`src/rtl/writeback_arbiter_pkg.sv`:
```
// -----------------------------------------------------------------------------
// writeback_arbiter_pkg
// Shared types for the writeback path: instruction IDs, unit indices, the
// packet held in the writeback output stage, and the pointer-advance helper
// used by the round-robin arbiter.
// No ports (package).
// -----------------------------------------------------------------------------
package writeback_arbiter_pkg;

    // Core-wide configuration
    localparam int NUM_WB_UNITS = 4;
    localparam int WB_XLEN      = 32;
    localparam int ID_W         = 4;
    localparam int UNIT_ID_W    = 4;

    typedef logic [ID_W-1:0]      id_t;
    typedef logic [UNIT_ID_W-1:0] unit_id_t;

    typedef struct packed {
        id_t                id;
        logic [WB_XLEN-1:0] rd;
    } wb_packet_t;

    // The pointer moves just past the winner. An explicit compare against the
    // last unit keeps the wrap correct for unit counts that are not powers of two.
    function automatic unit_id_t nextPtr(unit_id_t winner, int numUnits);
        return (int'(winner) == numUnits - 1) ? '0 : winner + unit_id_t'(1);
    endfunction

endpackage

```
`src/rtl/writeback_arbiter_if.sv`:
```
// -----------------------------------------------------------------------------
// writeback_arbiter_if
// Bundles the execution-unit request side and the writeback drain side.
//   unit_done/unit_id/unit_rd : per-unit pending result (units -> arbiter)
//   unit_ack                  : one-hot capture strobe (arbiter -> units)
//   wb_valid/wb_id/wb_rd/wb_unit : held result (arbiter -> commit logic)
//   wb_ready                  : commit logic accepts the held result
// master = arbiter side, slave = environment (units + commit logic).
// -----------------------------------------------------------------------------
interface writeback_arbiter_if
    import writeback_arbiter_pkg::*;
#(
    parameter int NUM_UNITS = NUM_WB_UNITS,
    parameter int XLEN      = WB_XLEN
);

    logic [NUM_UNITS-1:0]           unit_done;
    id_t  [NUM_UNITS-1:0]           unit_id;
    logic [NUM_UNITS-1:0][XLEN-1:0] unit_rd;
    logic [NUM_UNITS-1:0]           unit_ack;

    logic                           wb_valid;
    id_t                            wb_id;
    logic [XLEN-1:0]                wb_rd;
    unit_id_t                       wb_unit;
    logic                           wb_ready;

    modport master (
        input  unit_done, unit_id, unit_rd, wb_ready,
        output unit_ack, wb_valid, wb_id, wb_rd, wb_unit
    );

    modport slave (
        output unit_done, unit_id, unit_rd, wb_ready,
        input  unit_ack, wb_valid, wb_id, wb_rd, wb_unit
    );

endinterface

```
`src/rtl/writeback_arbiter_rr_priority_encoder.sv`:
```
// -----------------------------------------------------------------------------
// rr_priority_encoder
// Purely combinational rotating-priority encoder. Scans the request vector
// starting at ptr_i, modulo NUM_UNITS, and reports the first requester.
//   req_i    : request vector
//   ptr_i    : index that currently has highest priority (must be < NUM_UNITS)
//   grant_o  : one-hot grant (all zero when nothing requests)
//   winner_o : index of the granted requester
//   anyReq_o : at least one request is present
// -----------------------------------------------------------------------------
module rr_priority_encoder
    import writeback_arbiter_pkg::*;
#(
    parameter int NUM_UNITS = NUM_WB_UNITS
) (
    input  logic [NUM_UNITS-1:0] req_i,
    input  unit_id_t             ptr_i,
    output logic [NUM_UNITS-1:0] grant_o,
    output unit_id_t             winner_o,
    output logic                 anyReq_o
);

    logic [2*NUM_UNITS-1:0] doubled;
    logic [NUM_UNITS-1:0]   rotated;
    int                     offset;
    int                     sum;

    // Rotate the requests so ptr_i lands at bit 0, take the lowest set bit,
    // then map the offset back to an absolute index with a single wrap.
    always_comb begin
        doubled  = {req_i, req_i} >> ptr_i;
        rotated  = doubled[NUM_UNITS-1:0];
        offset   = 0;
        anyReq_o = 1'b0;
        for (int i = NUM_UNITS - 1; i >= 0; i--) begin
            if (rotated[i]) begin
                offset   = i;
                anyReq_o = 1'b1;
            end
        end
        sum = int'(ptr_i) + offset;
        if (sum >= NUM_UNITS) begin
            sum = sum - NUM_UNITS;
        end
        winner_o = unit_id_t'(sum);
        grant_o  = anyReq_o ? (NUM_UNITS'(1) << winner_o) : '0;
    end

endmodule

```
`src/rtl/writeback_arbiter.sv`:
```
// -----------------------------------------------------------------------------
// writeback_arbiter
// Round-robin arbiter sharing the single writeback port between execution
// units. One unit is granted per cycle into a one-entry registered output
// stage drained under valid/ready.
//   clk : clock
//   rst : synchronous active-high reset
//   bus : writeback_arbiter_if.master (unit requests/acks, writeback stage)
// -----------------------------------------------------------------------------
module writeback_arbiter
    import writeback_arbiter_pkg::*;
#(
    parameter int NUM_UNITS = NUM_WB_UNITS,
    parameter int XLEN      = WB_XLEN
) (
    input  logic                 clk,
    input  logic                 rst,
    writeback_arbiter_if.master  bus
);

    logic [NUM_UNITS-1:0] grant;
    unit_id_t             winner;
    logic                 anyReq;
    logic                 load;

    unit_id_t             ptr_q,     ptr_d;
    logic                 wbValid_q, wbValid_d;
    id_t                  wbId_q,    wbId_d;
    logic [XLEN-1:0]      wbRd_q,    wbRd_d;
    unit_id_t             wbUnit_q,  wbUnit_d;

    rr_priority_encoder #(
        .NUM_UNITS (NUM_UNITS)
    ) u_rrEnc (
        .req_i    (bus.unit_done),
        .ptr_i    (ptr_q),
        .grant_o  (grant),
        .winner_o (winner),
        .anyReq_o (anyReq)
    );

    // The stage can take a new entry when empty or being drained this cycle.
    // Acks are suppressed during reset so no unit result is lost to a flush.
    assign load         = !wbValid_q || bus.wb_ready;
    assign bus.unit_ack = (load && anyReq && !rst) ? grant : '0;

    // Next-state for the output stage and pointer. With no request the stage
    // empties but keeps its old payload and the pointer stays put.
    always_comb begin
        ptr_d     = ptr_q;
        wbValid_d = wbValid_q;
        wbId_d    = wbId_q;
        wbRd_d    = wbRd_q;
        wbUnit_d  = wbUnit_q;
        if (load) begin
            wbValid_d = anyReq;
            if (anyReq) begin
                for (int k = 0; k < NUM_UNITS; k++) begin
                    if (grant[k]) begin
                        wbId_d = bus.unit_id[k];
                        wbRd_d = bus.unit_rd[k];
                    end
                end
                wbUnit_d = winner;
                ptr_d    = nextPtr(winner, NUM_UNITS);
            end
        end
    end

    // State registers with synchronous reset; a reset drops any held entry.
    always_ff @(posedge clk) begin
        if (rst) begin
            ptr_q     <= '0;
            wbValid_q <= 1'b0;
            wbId_q    <= '0;
            wbRd_q    <= '0;
            wbUnit_q  <= '0;
        end else begin
            ptr_q     <= ptr_d;
            wbValid_q <= wbValid_d;
            wbId_q    <= wbId_d;
            wbRd_q    <= wbRd_d;
            wbUnit_q  <= wbUnit_d;
        end
    end

    assign bus.wb_valid = wbValid_q;
    assign bus.wb_id    = wbId_q;
    assign bus.wb_rd    = wbRd_q;
    assign bus.wb_unit  = wbUnit_q;

endmodule

```
`src/flat_wrapper.sv`:
```
// flat-port wrapper written by rule: the top's interface ports become plain ports
module writeback_arbiter_flat import writeback_arbiter_pkg::*;
#(
    parameter int NUM_UNITS = NUM_WB_UNITS,
    parameter int XLEN      = WB_XLEN
)
  (clk, rst, bus_unit_done, bus_unit_id, bus_unit_rd, bus_wb_ready, bus_unit_ack, bus_wb_valid, bus_wb_id, bus_wb_rd, bus_wb_unit);
  writeback_arbiter_if #(.NUM_UNITS(NUM_UNITS), .XLEN(XLEN)) bus_i ();
  input  logic clk;
  input  logic rst;
  input wire logic [$bits(bus_i.unit_done)-1:0] bus_unit_done;
  input wire logic [$bits(bus_i.unit_id)-1:0] bus_unit_id;
  input wire logic [$bits(bus_i.unit_rd)-1:0] bus_unit_rd;
  input wire logic [$bits(bus_i.wb_ready)-1:0] bus_wb_ready;
  output wire logic [$bits(bus_i.unit_ack)-1:0] bus_unit_ack;
  output wire logic [$bits(bus_i.wb_valid)-1:0] bus_wb_valid;
  output wire logic [$bits(bus_i.wb_id)-1:0] bus_wb_id;
  output wire logic [$bits(bus_i.wb_rd)-1:0] bus_wb_rd;
  output wire logic [$bits(bus_i.wb_unit)-1:0] bus_wb_unit;
  assign bus_i.unit_done = bus_unit_done;
  assign bus_i.unit_id = bus_unit_id;
  assign bus_i.unit_rd = bus_unit_rd;
  assign bus_i.wb_ready = bus_wb_ready;
  assign bus_unit_ack = bus_i.unit_ack;
  assign bus_wb_valid = bus_i.wb_valid;
  assign bus_wb_id = bus_i.wb_id;
  assign bus_wb_rd = bus_i.wb_rd;
  assign bus_wb_unit = bus_i.wb_unit;
  writeback_arbiter #(.NUM_UNITS(NUM_UNITS), .XLEN(XLEN)) u_core (.clk(clk), .rst(rst), .bus(bus_i));
endmodule
```
`config.mk`:
```
export PLATFORM = ihp-sg13g2
export DESIGN_NAME = writeback_arbiter_flat
export DESIGN_NICKNAME = d
export VERILOG_FILES = /design/src/rtl/writeback_arbiter_pkg.sv /design/src/rtl/writeback_arbiter_if.sv /design/src/rtl/writeback_arbiter_rr_priority_encoder.sv /design/src/rtl/writeback_arbiter.sv /design/src/flat_wrapper.sv
export SDC_FILE = /design/constraint.sdc
export NUM_CORES = 1
export LEC_CHECK = 0
export BUFFER_PORTS_ARGS = -buffer_cell sg13g2_buf_2
export CAP_MARGIN = 15
export CORE_UTILIZATION = 40
export CTS_CLUSTER_SIZE = 4
export DETAILED_ROUTE_END_ITERATION = 6
export PLACE_DENSITY = 0.7
export SETUP_SLACK_MARGIN = 0.3
export SLEW_MARGIN = 20
export SYNTH_ARGS = -nofsm -noshare
export SYNTH_HDL_FRONTEND = slang
export SYNTH_HIERARCHICAL = 1
export SYNTH_SLANG_ARGS = --single-unit
```
`constraint.sdc`:
```
create_clock -name clk -period 5.3 [get_ports clk]
set_clock_uncertainty 0.2 [all_clocks]
set_input_delay 1.325 -clock clk [delete_from_list [all_inputs] [get_ports clk]]
set_output_delay 1.325 -clock clk [all_outputs]
set_load 0.05 [all_outputs]
```
* Yosys cells after proc, flatten, opt, wreduce, memory -nomap -nowiden
Cells that the tools add are included.
Cells by class: $add $sub $neg 3, $lt $le $gt $ge 1, equality and inequality tests 1, shift-type cells 2, muxes and demuxes 20, reduce and logical (&&, ||, !) cells 8
Operators by type and width (count):
- 32-bit 2-to-1 mux | 7
- 5-bit by 32-bit adder with 32-bit output | 1
- 32-bit by 4-bit greater-or-equal comparator with 1-bit output, second input constant | 1
- 4-bit 2-to-1 mux | 8
- 8-bit by 4-bit right shift with 4-bit output | 1
- 4-bit by 1-bit adder with 4-bit output, second input constant | 1
- 4-bit by 3-bit == test with 1-bit output, second input constant | 1
- 1-bit 2-to-1 mux | 4
- 4-bit nonzero test | 1
- 1-bit by 4-bit << shifter with 4-bit output, first input constant | 1
- 4-bit subtractor, second input constant | 1
- 3-bit AND reduction | 1
- 1-bit logical AND | 2
- 1-bit zero test | 2
- 2-bit 2-to-1 mux | 1
- 2-bit AND reduction | 1
- 1-bit logical OR | 1
Word-level totals: flip-flop bits (word level) 45, bits of input ports 151, output and inout bits 45, logic and storage cells 40

* Logic depth before layout (Yosys ltp)
Gate-level depths: netlist of run 1.
depth in word-level cells 14, depth in mapped cells 14, mapped depth without buffers 10

* Hierarchy
Netlist of run 1, hierarchy kept.
By module, submodules not included:
- writeback_arbiter | times used 1, cells each 373, area each 5381.4 µm², seq. area each 2204.5 µm²
- rr_priority_encoder | times used 1, cells each 63, area each 711.1 µm², seq. area each 0.0 µm²

* Worst setup path after synthesis of run 1
OpenSTA, ideal clock, no wires.
kind input-to-output, start point in bus_unit_done[0], end point out bus_unit_ack[3], arrival 2609 ps, required time 3775 ps, setup slack 1166 ps, stages on the path 10, buffers on the path 3, path through nand3b_1 or2_1 a221oi_1 or2_2 a21oi_2 nor2_1 buf_8 buf_2 buf_1 and2_1
Between the ends: longest elaborated chain between the ends 11, elaborated cells on any way between the ends 18, classes of those cells add/sub: 2; order compare: 1; shift: 2; mux: 11; reduce/logical: 2
Ends and longest elaborated chain:
- start: declaration | RTL line flat_wrapper.sv:11 | input wire logic [$bits(bus_i.unit_done)-1:0] bus_unit_done;
- 8-bit by 4-bit right shift with 4-bit output * | RTL line writeback_arbiter_rr_priority_encoder.sv:31 | doubled = {req_i, req_i} >> ptr_i;
- 2-bit 2-to-1 mux | RTL line writeback_arbiter_rr_priority_encoder.sv:36 | if (rotated[i]) begin
- 32-bit 2-to-1 mux (3 in series) | RTL line writeback_arbiter_rr_priority_encoder.sv:36
- 5-bit by 32-bit adder with 32-bit output | RTL line writeback_arbiter_rr_priority_encoder.sv:41 | sum = int'(ptr_i) + offset;
- 32-bit by 4-bit greater-or-equal comparator with 1-bit output or 4-bit subtractor (tied branches) | RTL line writeback_arbiter_rr_priority_encoder.sv:42, writeback_arbiter_rr_priority_encoder.sv:43
- 4-bit 2-to-1 mux | RTL line writeback_arbiter_rr_priority_encoder.sv:42 | if (sum >= NUM_UNITS) begin
- 1-bit by 4-bit << shifter with 4-bit output | RTL line writeback_arbiter_rr_priority_encoder.sv:46 | grant_o = anyReq_o ? (NUM_UNITS'(1) << winner_o) : '0;
- 4-bit 2-to-1 mux * | RTL line writeback_arbiter_rr_priority_encoder.sv:46
- net u_core.grant[3] | RTL line writeback_arbiter.sv:21 | logic [NUM_UNITS-1:0] grant;
- 4-bit 2-to-1 mux * | RTL line writeback_arbiter.sv:45 | assign bus.unit_ack = (load && anyReq && !rst) ? grant : '0;
- end: declaration | RTL line flat_wrapper.sv:15 | output wire logic [$bits(bus_i.unit_ack)-1:0] bus_unit_ack;
Mark *: on every way through the listed nets, which the timed path passes. The rest lies on a longest branch.

* Worst setup path in the final report of run 1
start point in bus_unit_done[0], end point out bus_unit_ack[0]
Between the ends: elaborated cells on any way between the ends 18, classes of those cells add/sub: 2; order compare: 1; shift: 2; mux: 11; reduce/logical: 2
RTL lines:
- 8-bit by 4-bit right shift with 4-bit output * | RTL line writeback_arbiter_rr_priority_encoder.sv:31
- 1-bit 2-to-1 mux (3 in series) | RTL line writeback_arbiter_rr_priority_encoder.sv:36
- 1-bit 2-to-1 mux * | RTL line writeback_arbiter_rr_priority_encoder.sv:36
- net u_core.anyReq | RTL line writeback_arbiter.sv:23 | logic anyReq;
- 1-bit logical AND (2 in series) | RTL line writeback_arbiter.sv:45
- 4-bit 2-to-1 mux * | RTL line writeback_arbiter.sv:45
Marks and branches as above.

==> metrics.yaml, run 1 <==
outcome: "completed"
post-route-period-util: 0.797
slew_violations: 0
syn_inst: 436
finalSetupViolCount: 0
wl_per_cell_um: 24.9
dp.cells: 682
numCtsBuffers: 9
ys.flop_type: "dfrbpq_1"
die_height_um: 158
p_leak_nw: 449
overflow: 0
clkSinkCount: 45
synth-seq-area-share: 0.362
num_vias: 3894
area_growth_pct: 34.6
grt_pass1_vias: 3894
fin_crit_ns: 4.22
drv_fanout: 0
postCtsSetupBuffers: 0
hold_viol_final: 0
reg2reg_to: "u_core/bus.wb_rd[9]"
cts_tree: "done"
clock_latency_ns: 0.22
critPathMaxFanout: 7
antenna_found_initial: 0
required_ns: 3.77
wl_metal3_um: 7000
die-area_um2: 25100
first_pass_iters: 5
clkTransAtPathRegs_ns: 0.04
gp_congestion: 0.575
tns_ns: 0
ctsHoldBuffers: 0
peakVddDrop_uv: 3620
n_antenna_cell: 0
start_util: 0.410
worst_pin_slew_ns: 0.312
cts_max_level: 3
max_freq_mhz: 237
drc: 0
critPathCaptureType: "output pin"
cts_buffer_depth: 2
worstHoldStart: "u_core/bus.wb_rd[4]"
power.density_nw_per_um2: 259
drtIter0Drc: 229
fin_cells: 694
dp_hpwl_um: 15000
vias_per_cell: 5.61
min_path_type: "register to register"
final_common_cell: "buf_2"
metal4WireLength_um: 424
grt.total_usage: 0.0901
crit_type: "input pin to output pin"
grt_max_degree: 9
drive_gt1_frac: 0.304
cts_resized: 0
r2r_cells: 14
power_mw: 2.12
maxCapViolations: 0
nets: 844
synth-seq-cells: 45
synth_warnings: 5
synth_area_um2: 6090
synth_top_area_cell: "dfrbpq_1"
synthTopCellsByArea: "dfrbpq_1, o21ai_1, nand2b_1, a21o_1, nand3_1"
r2r_start: "u_core/ptr_q[0]"
metal2Wirelength_um: 9860
ios: 196
regToRegSetupSlack_ns: 2.10
port_buffers: 195
layout.cells.most_common_list: "buf_2, o21ai_1, nand2b_1"
rows: 32
avgSynthCellArea_um2: 14.0
die_w_um: 158
routed_wl_um: 17300
relSlewSlack: 0.875
synth_cell_types: 33
taps: 0
grt_pass1_wl_um: 26200
ant_nets: 0
whs_path_depth: 2
synth_top_cell_area_share: 0.362
core_area_um2: 14900
start_kind: "input pin"
cts_root_buffer: "buf_4"
arrival_ns: 2.70
hold_end: "u_core/bus.wb_rd[4]"
rsz0062_at_grt: "no"
[through the flow]
step,hold WS (ns),cell area (µm²),utilization,setup slack [ns]
finish,0.0916,8200,0.552,1.08
global route,0.107,8200,0.552,0.909
CTS,0.0935,8200,0.552,1.10
detailed placement,0.0806,8050,0.542,1.10
global placement,0.0757,8050,0.542,1.18
floorplan,0.107,6410,-,1.17
[worst max-delay path by stage]
stage	startpoint	to
3_5_place_dp	bus_unit_done[0]	bus_unit_ack[2]
4_1_cts	bus_unit_done[0]	bus_unit_ack[2]
5_1_grt	bus_unit_done[0]	bus_unit_ack[3]
2_1_floorplan	bus_unit_done[0]	bus_unit_ack[3]
3_3_place_gp	bus_unit_done[0]	bus_unit_ack[1]
6_report	bus_unit_done[0]	bus_unit_ack[0]
[power breakdown]
group / internal [mW] / switching [mW]
registers: 0.626 / 0.0391
logic: 0.490 / 0.832
clock network: 0.0641 / 0.0730
total: 1.18 / 0.944
[logic make-up (layout without fill, tap and decap cells)]
kind of cell | after synthesis | after routing | synth area share
flip-flops | 45 | 45 | 0.362
AO/OA/AOI/OAI | 162 | 162 | 0.267
multiplexers | 7 | 7 | 0.0283
XOR/XNOR | 2 | 2 | 0.00476
buffers and inverters | 45 | 259 | 0.0807
other | 1 | 45 | 0.00119
AND/OR/NAND/NOR | 174 | 174 | 0.256
[state kept, by name, summed over array words and instances, names as in the netlist]
register,cells
u_core/bus.wb_id,4
u_core/ptr_q,4
u_core/bus.wb_rd,32
u_core/bus.wb_valid,1
u_core/bus.wb_unit,4
[final cells by class]
class	count	area [µm²]
fillers	929	6660
multi-input cells	345	3390
flip-flops and latches	45	2200
repair buffers	239	2090
tie cells	45	327
clock buffers	9	131
inverters	8	43.5
clock inverters	3	16.3
[cells in the mapped netlist, drive strengths merged, types with 5 or more instances]
| master | number |
|---|---|
| nor3 | 5 |
| buf | 37 |
| a21oi | 13 |
| nand2 | 13 |
| a22oi | 5 |
| inv | 8 |
| dfrbpq | 45 |
| a21o | 34 |
| nor2b | 8 |
| mux2 | 5 |
| and2 | 8 |
| o21ai | 106 |
| or2 | 5 |
| nand2b | 74 |
| nand3 | 38 |
| nor2 | 17 |
[per-layer routing]
metal	vias to the layer above	GRT usage	part of all wire
Metal1	2028	-	-
Metal2	1779	0.240	0.57
Metal3	87	0.133	0.40
Metal4	0	0	0.025
Metal5	-	0	0
[critical path: stages]
cell      delay [ns]
buf_2           0.08
nand3b_1        0.13
and2_1          0.12
a221oi_1        0.14
o21ai_1         0.12
nand3_1         0.12
nand2_1         0.20
nor2_1          0.18
and2_1          0.13
buf_2           0.14
Power figures use the tool's default switching activity.
==> run 2: changes to the inputs <==
ABC_AREA = 1   (was default)
PLACE_DENSITY = 0.68   (was 0.7)
clock period = 4.1 ns   (was 5.3 ns; I/O delays follow)
==> metrics.yaml, run 2 <==
grt_pass1_wl_um: 28400
finalSetupViolCount: 0
metal2Wirelength_um: 9970
cts_tree: "done"
drtIter0Drc: 189
clkSinkCount: 45
cts_buffer_depth: 2
drc: 0
crit_end: "bus_unit_ack[1]"
die-area_um2: 28600
drive_gt1_frac: 0.402
cts_root_buffer: "buf_4"
synth_top_area_cell: "dfrbpq_1"
num-fill-cells: 1147
hold_ws_ns: 0.104
r2r_cells: 21
clock_latency_ns: 0.23
port_buffers: 195
die_height_um: 169
post-route-period-util: 0.887
synth_cell_types: 25
worstHoldStart: "u_core/bus.wb_unit[3]"
yosysMostFrequentCell: "nor2_1"
maxCapViolations: 0
rows: 35
cts_max_level: 3
routed_wl_um: 18500
required_ns: 2.87
slew_violations: 0
rsz0062_at_grt: "no"
crit_type: "input pin to output pin"
area_growth_pct: 27.2
postCtsSetupBuffers: 0
drv_fanout: 0
final_common_cell: "buf_2"
overflow: 0
relSlewSlack: 0.839
avgSynthCellArea_um2: 12.2
synth_common_cells: "nor2_1, nand2_1, nand2_2, inv_1, nand3_1"
start_util: 0.408
ios: 196
gp_congestion: 0.602
min_path_type: "register to register"
n_antenna_cell: 0
regToRegSetupSlack_ns: 1.38
worstSetupStartpoint: "bus_unit_done[3]"
grt.total_usage: 0.0876
vias_per_cell: 5.00
wl_per_cell_um: 21.6
critPathMaxFanout: 7
ys.flop_type: "dfrbpq_1"
synth_warnings: 5
first_pass_iters: 4
die_w_um: 169
num_vias: 4292
antenna_found_initial: 0
r2r_start: "u_core/ptr_q[1]"
tns_ns: 0
ant_nets: 0
layout.cells.most_common_list: "buf_2, nor2_1, nand2_1"
ctsHoldBuffers: 0
synth_area_um2: 7200
wl_metal3_um: 7970
grt_max_degree: 9
synth-seq-cells: 45
taps: 0
cts_resized: 0
core_area_um2: 17700
largest_reg_flops: 32
dp_hpwl_um: 15900
numCtsBuffers: 9
arrival_ns: 2.41
reg2reg_to: "u_core/bus.wb_rd[17]"
synth_top_cell_area_share: 0.306
synth-seq-area-share: 0.306
fin_crit_ns: 3.64
clkTransAtPathRegs_ns: 0.05
hold_viol_final: 0
metal4WireLength_um: 604
grt_pass1_vias: 4378
synthTopCellsByArea: "dfrbpq_1, nand2_2, nor2_1, nand2_1, nor2_2"
nets: 1008
start_kind: "input pin"
outcome: "completed"
max_freq_mhz: 275
worst_pin_slew_ns: 0.403
critPathCaptureType: "output pin"
syn_inst: 592
run 2: cell count changes after synthesis, moves of 8 or more:
cell	before	now
nand2b_1	74	5
nor2_2	1	42
a21o_1	34	0
nand3_1	38	46
nand2_1	13	98
inv_1	8	50
nand2_2	0	87
a21oi_1	12	42
o21ai_1	106	8
nor2_1	16	114
buf_1	22	1
run 2: final cells by class:
type	instances	area, µm²	share of cell area
Multi-Input combinational cell	459	4040	0.441
Clock buffer	9	131	0.0143
Timing Repair Buffer	242	2120	0.231
Tie cell	45	327	0.0357
Sequential cell	45	2200	0.241
Inverter	55	323	0.0353
Clock inverter	3	16.3	0.00178
run 2: stage by stage:
stage	setup WS (ns)	utilization	cell area, µm²	instances
floorplan	0.561	-	7520	636
global placement	0.583	0.510	9010	846
detailed placement	0.469	0.510	9010	846
CTS	0.463	0.519	9160	858
global route	0.314	0.519	9160	858
finish	0.461	0.519	9160	858
run 2: cells by family (layout without fill, tap and decap cells):
logic type | count (synthesis) | count (layout) | synth area share
compound gates | 52 | 52 | 0.0670
flops | 45 | 45 | 0.306
simple gates | 405 | 405 | 0.490
xor+xnor | 2 | 2 | 0.00403
other cells | 1 | 45 | 0.00101
buf+inv | 87 | 309 | 0.131
run 2: worst max-delay path: stages:
cell	delay (ns)
buf_2	0.07
nand2_1	0.04
o21ai_1	0.07
nand2_1	0.07
nand2_2	0.06
nor2_2	0.06
a21oi_2	0.08
o21ai_1	0.16
nand2_2	0.09
nor3_1	0.34
inv_4	0.11
nor2_1	0.08
buf_2	0.16
run 2: routing by layer:
layer,vias to the layer above,track usage,share of wire
Metal1,2326,-,-
Metal4,0,0,0.033
Metal3,119,0.136,0.43
Metal5,-,0,0
Metal2,1847,0.224,0.54
run 2: how the worst min path moves through the flow:
stage	end	slack [ns]	depth (start not counted)
3_3_place_gp	u_core/bus.wb_unit[3]	0.08	2
6_report	u_core/bus.wb_unit[3]	0.10	2
4_1_cts	u_core/bus.wb_unit[1]	0.11	2
3_5_place_dp	u_core/bus.wb_unit[1]	0.09	2
5_1_grt	u_core/bus.wb_unit[1]	0.13	2
2_1_floorplan	u_core/ptr_q[3]	0.14	2
Power of run 2 is not shown: default switching activity piles up to over one toggle a cycle in this logic, so the estimate is an artifact.
==> run 3: changes to the inputs <==
CORE_MARGIN = 22   (was default)
RECOVER_POWER = 25   (was default)
==> metrics.yaml, run 3 (synthesis results as in run 2) <==
outcome: "completed"
use_metal4: 0.000580
die-area_um2: 31700
fin_crit_ns: 3.60
min_path_type: "register to register"
vias_per_cell: 4.89
core_area_um2: 17700
area_growth_pct: 26.5
overflow: 0
r2r_start: "u_core/ptr_q[1]"
crit_type: "input pin to output pin"
rsz0062_at_grt: "no"
cts_tree: "done"
setup_slack_ns: 0.497
cts_buffer_depth: 2
clock_latency_ns: 0.23
whs_path_depth: 2
tns_ns: 0
start_util: 0.406
port_buffers: 195
antenna_found_initial: 0
final_common_cell: "buf_2"
ant_nets: 0
metal3_usage: 0.113
taps: 0
worstSetupStartpoint: "bus_unit_done[3]"
num-fill-cells: 1100
clkTransAtPathRegs_ns: 0.05
multi_input_area_um2: 4050
wl_per_cell_um: 22.5
largest_reg_flops: 32
numCtsBuffers: 9
nets: 1006
grt_pass1_wl_um: 28800
die_height_um: 178
drv_fanout: 0
grt_use_metal2: 0.223
maxCapViolations: 0
drive_gt1_frac: 0.376
post-route-util: 0.514
grt_pass1_vias: 4451
r2r_cells: 20
critPathCaptureType: "output pin"
cts_max_level: 3
regToRegSetupSlack_ns: 1.41
postCtsSetupBuffers: 0
n_antenna_cell: 0
num_vias: 4182
routed_wl_um: 19200
pre_cts_slack_ns: 0.457
post-route-period-util: 0.879
drtIter0Drc: 137
start_kind: "input pin"
critPathMaxFanout: 5
ios: 196
ctsHoldBuffers: 0
arrival_ns: 2.38
worst_pin_slew_ns: 0.257
max_freq_mhz: 278
dp_hpwl_um: 16700
ff_latch_area_um2: 2200
die_w_um: 178
first_pass_iters: 4
gp_congestion: 0.585
hold_end: "u_core/bus.wb_unit[3]"
clkSinkCount: 45
grt_max_degree: 9
worstHoldStart: "u_core/bus.wb_unit[3]"
finalSetupViolCount: 0
slew_violations: 0
rows: 35
required_ns: 2.87
relSlewSlack: 0.897
drc: 0
cts_root_buffer: "buf_4"
layout.cells.most_common_list: "buf_2, nor2_1, nand2_1"
hold_viol_final: 0
grt.total_usage: 0.0808
grt-busiest-layer: "Metal2"
hold_ws_ns: 0.0903
reg2reg_to: "u_core/bus.wb_rd[17]"
[run 3: layer usage]
metal | share of wire | routed length (µm)
Metal2 | 0.59 | 11400
Metal3 | 0.39 | 7400
Metal4 | 0.025 | 473
Metal5 | 0 | 0
[run 3: timing repair]
action                                 CTS  global route
setup endpoints to repair                0             1
endpoints found under the hold margin    0             0
gates resized for setup                  0             1
[run 3: how the worst max path moves through the flow]
stage                      end  slack [ns]  cells after the start
3_3_place_gp   bus_unit_ack[3]        0.57                     15
6_report       bus_unit_ack[2]        0.50                     14
5_1_grt        bus_unit_ack[2]        0.32                     15
4_1_cts        bus_unit_ack[3]        0.46                     16
2_1_floorplan  bus_unit_ack[3]        0.56                     16
3_5_place_dp   bus_unit_ack[3]        0.46                     16
[run 3: area by class of cell]
| class | instances | area share |
|---|---|---|
| clock inverter | 3 | 0.00179 |
| timing repair buffer | 240 | 0.226 |
| clock buffer | 9 | 0.0143 |
| tie | 45 | 0.0359 |
| inverter | 55 | 0.0355 |
| multi-input combinational | 459 | 0.444 |
| sequential | 45 | 0.242 |
[run 3: critical path, stage by stage]
cell and delay (ns):
buf_2 0.06, nand2_1 0.04, o21ai_1 0.08, nor2_1 0.09
nor2_2 0.08, nor2_2 0.12, nand2_2 0.08, nand2_2 0.04
nand2_2 0.06, nand2_2 0.04, nand3_1 0.11, nor2b_1 0.23
nor2b_1 0.15, buf_2 0.16
[run 3: metrics by stage]
stage          cell area, µm²  std cells
2_1_floorplan            7520        636
3_3_place_gp             8990        844
3_5_place_dp             8990        844
4_1_cts                  9140        856
5_1_grt                  9100        856
6_report                 9100        856
Power of run 3 is left out for the same reason.
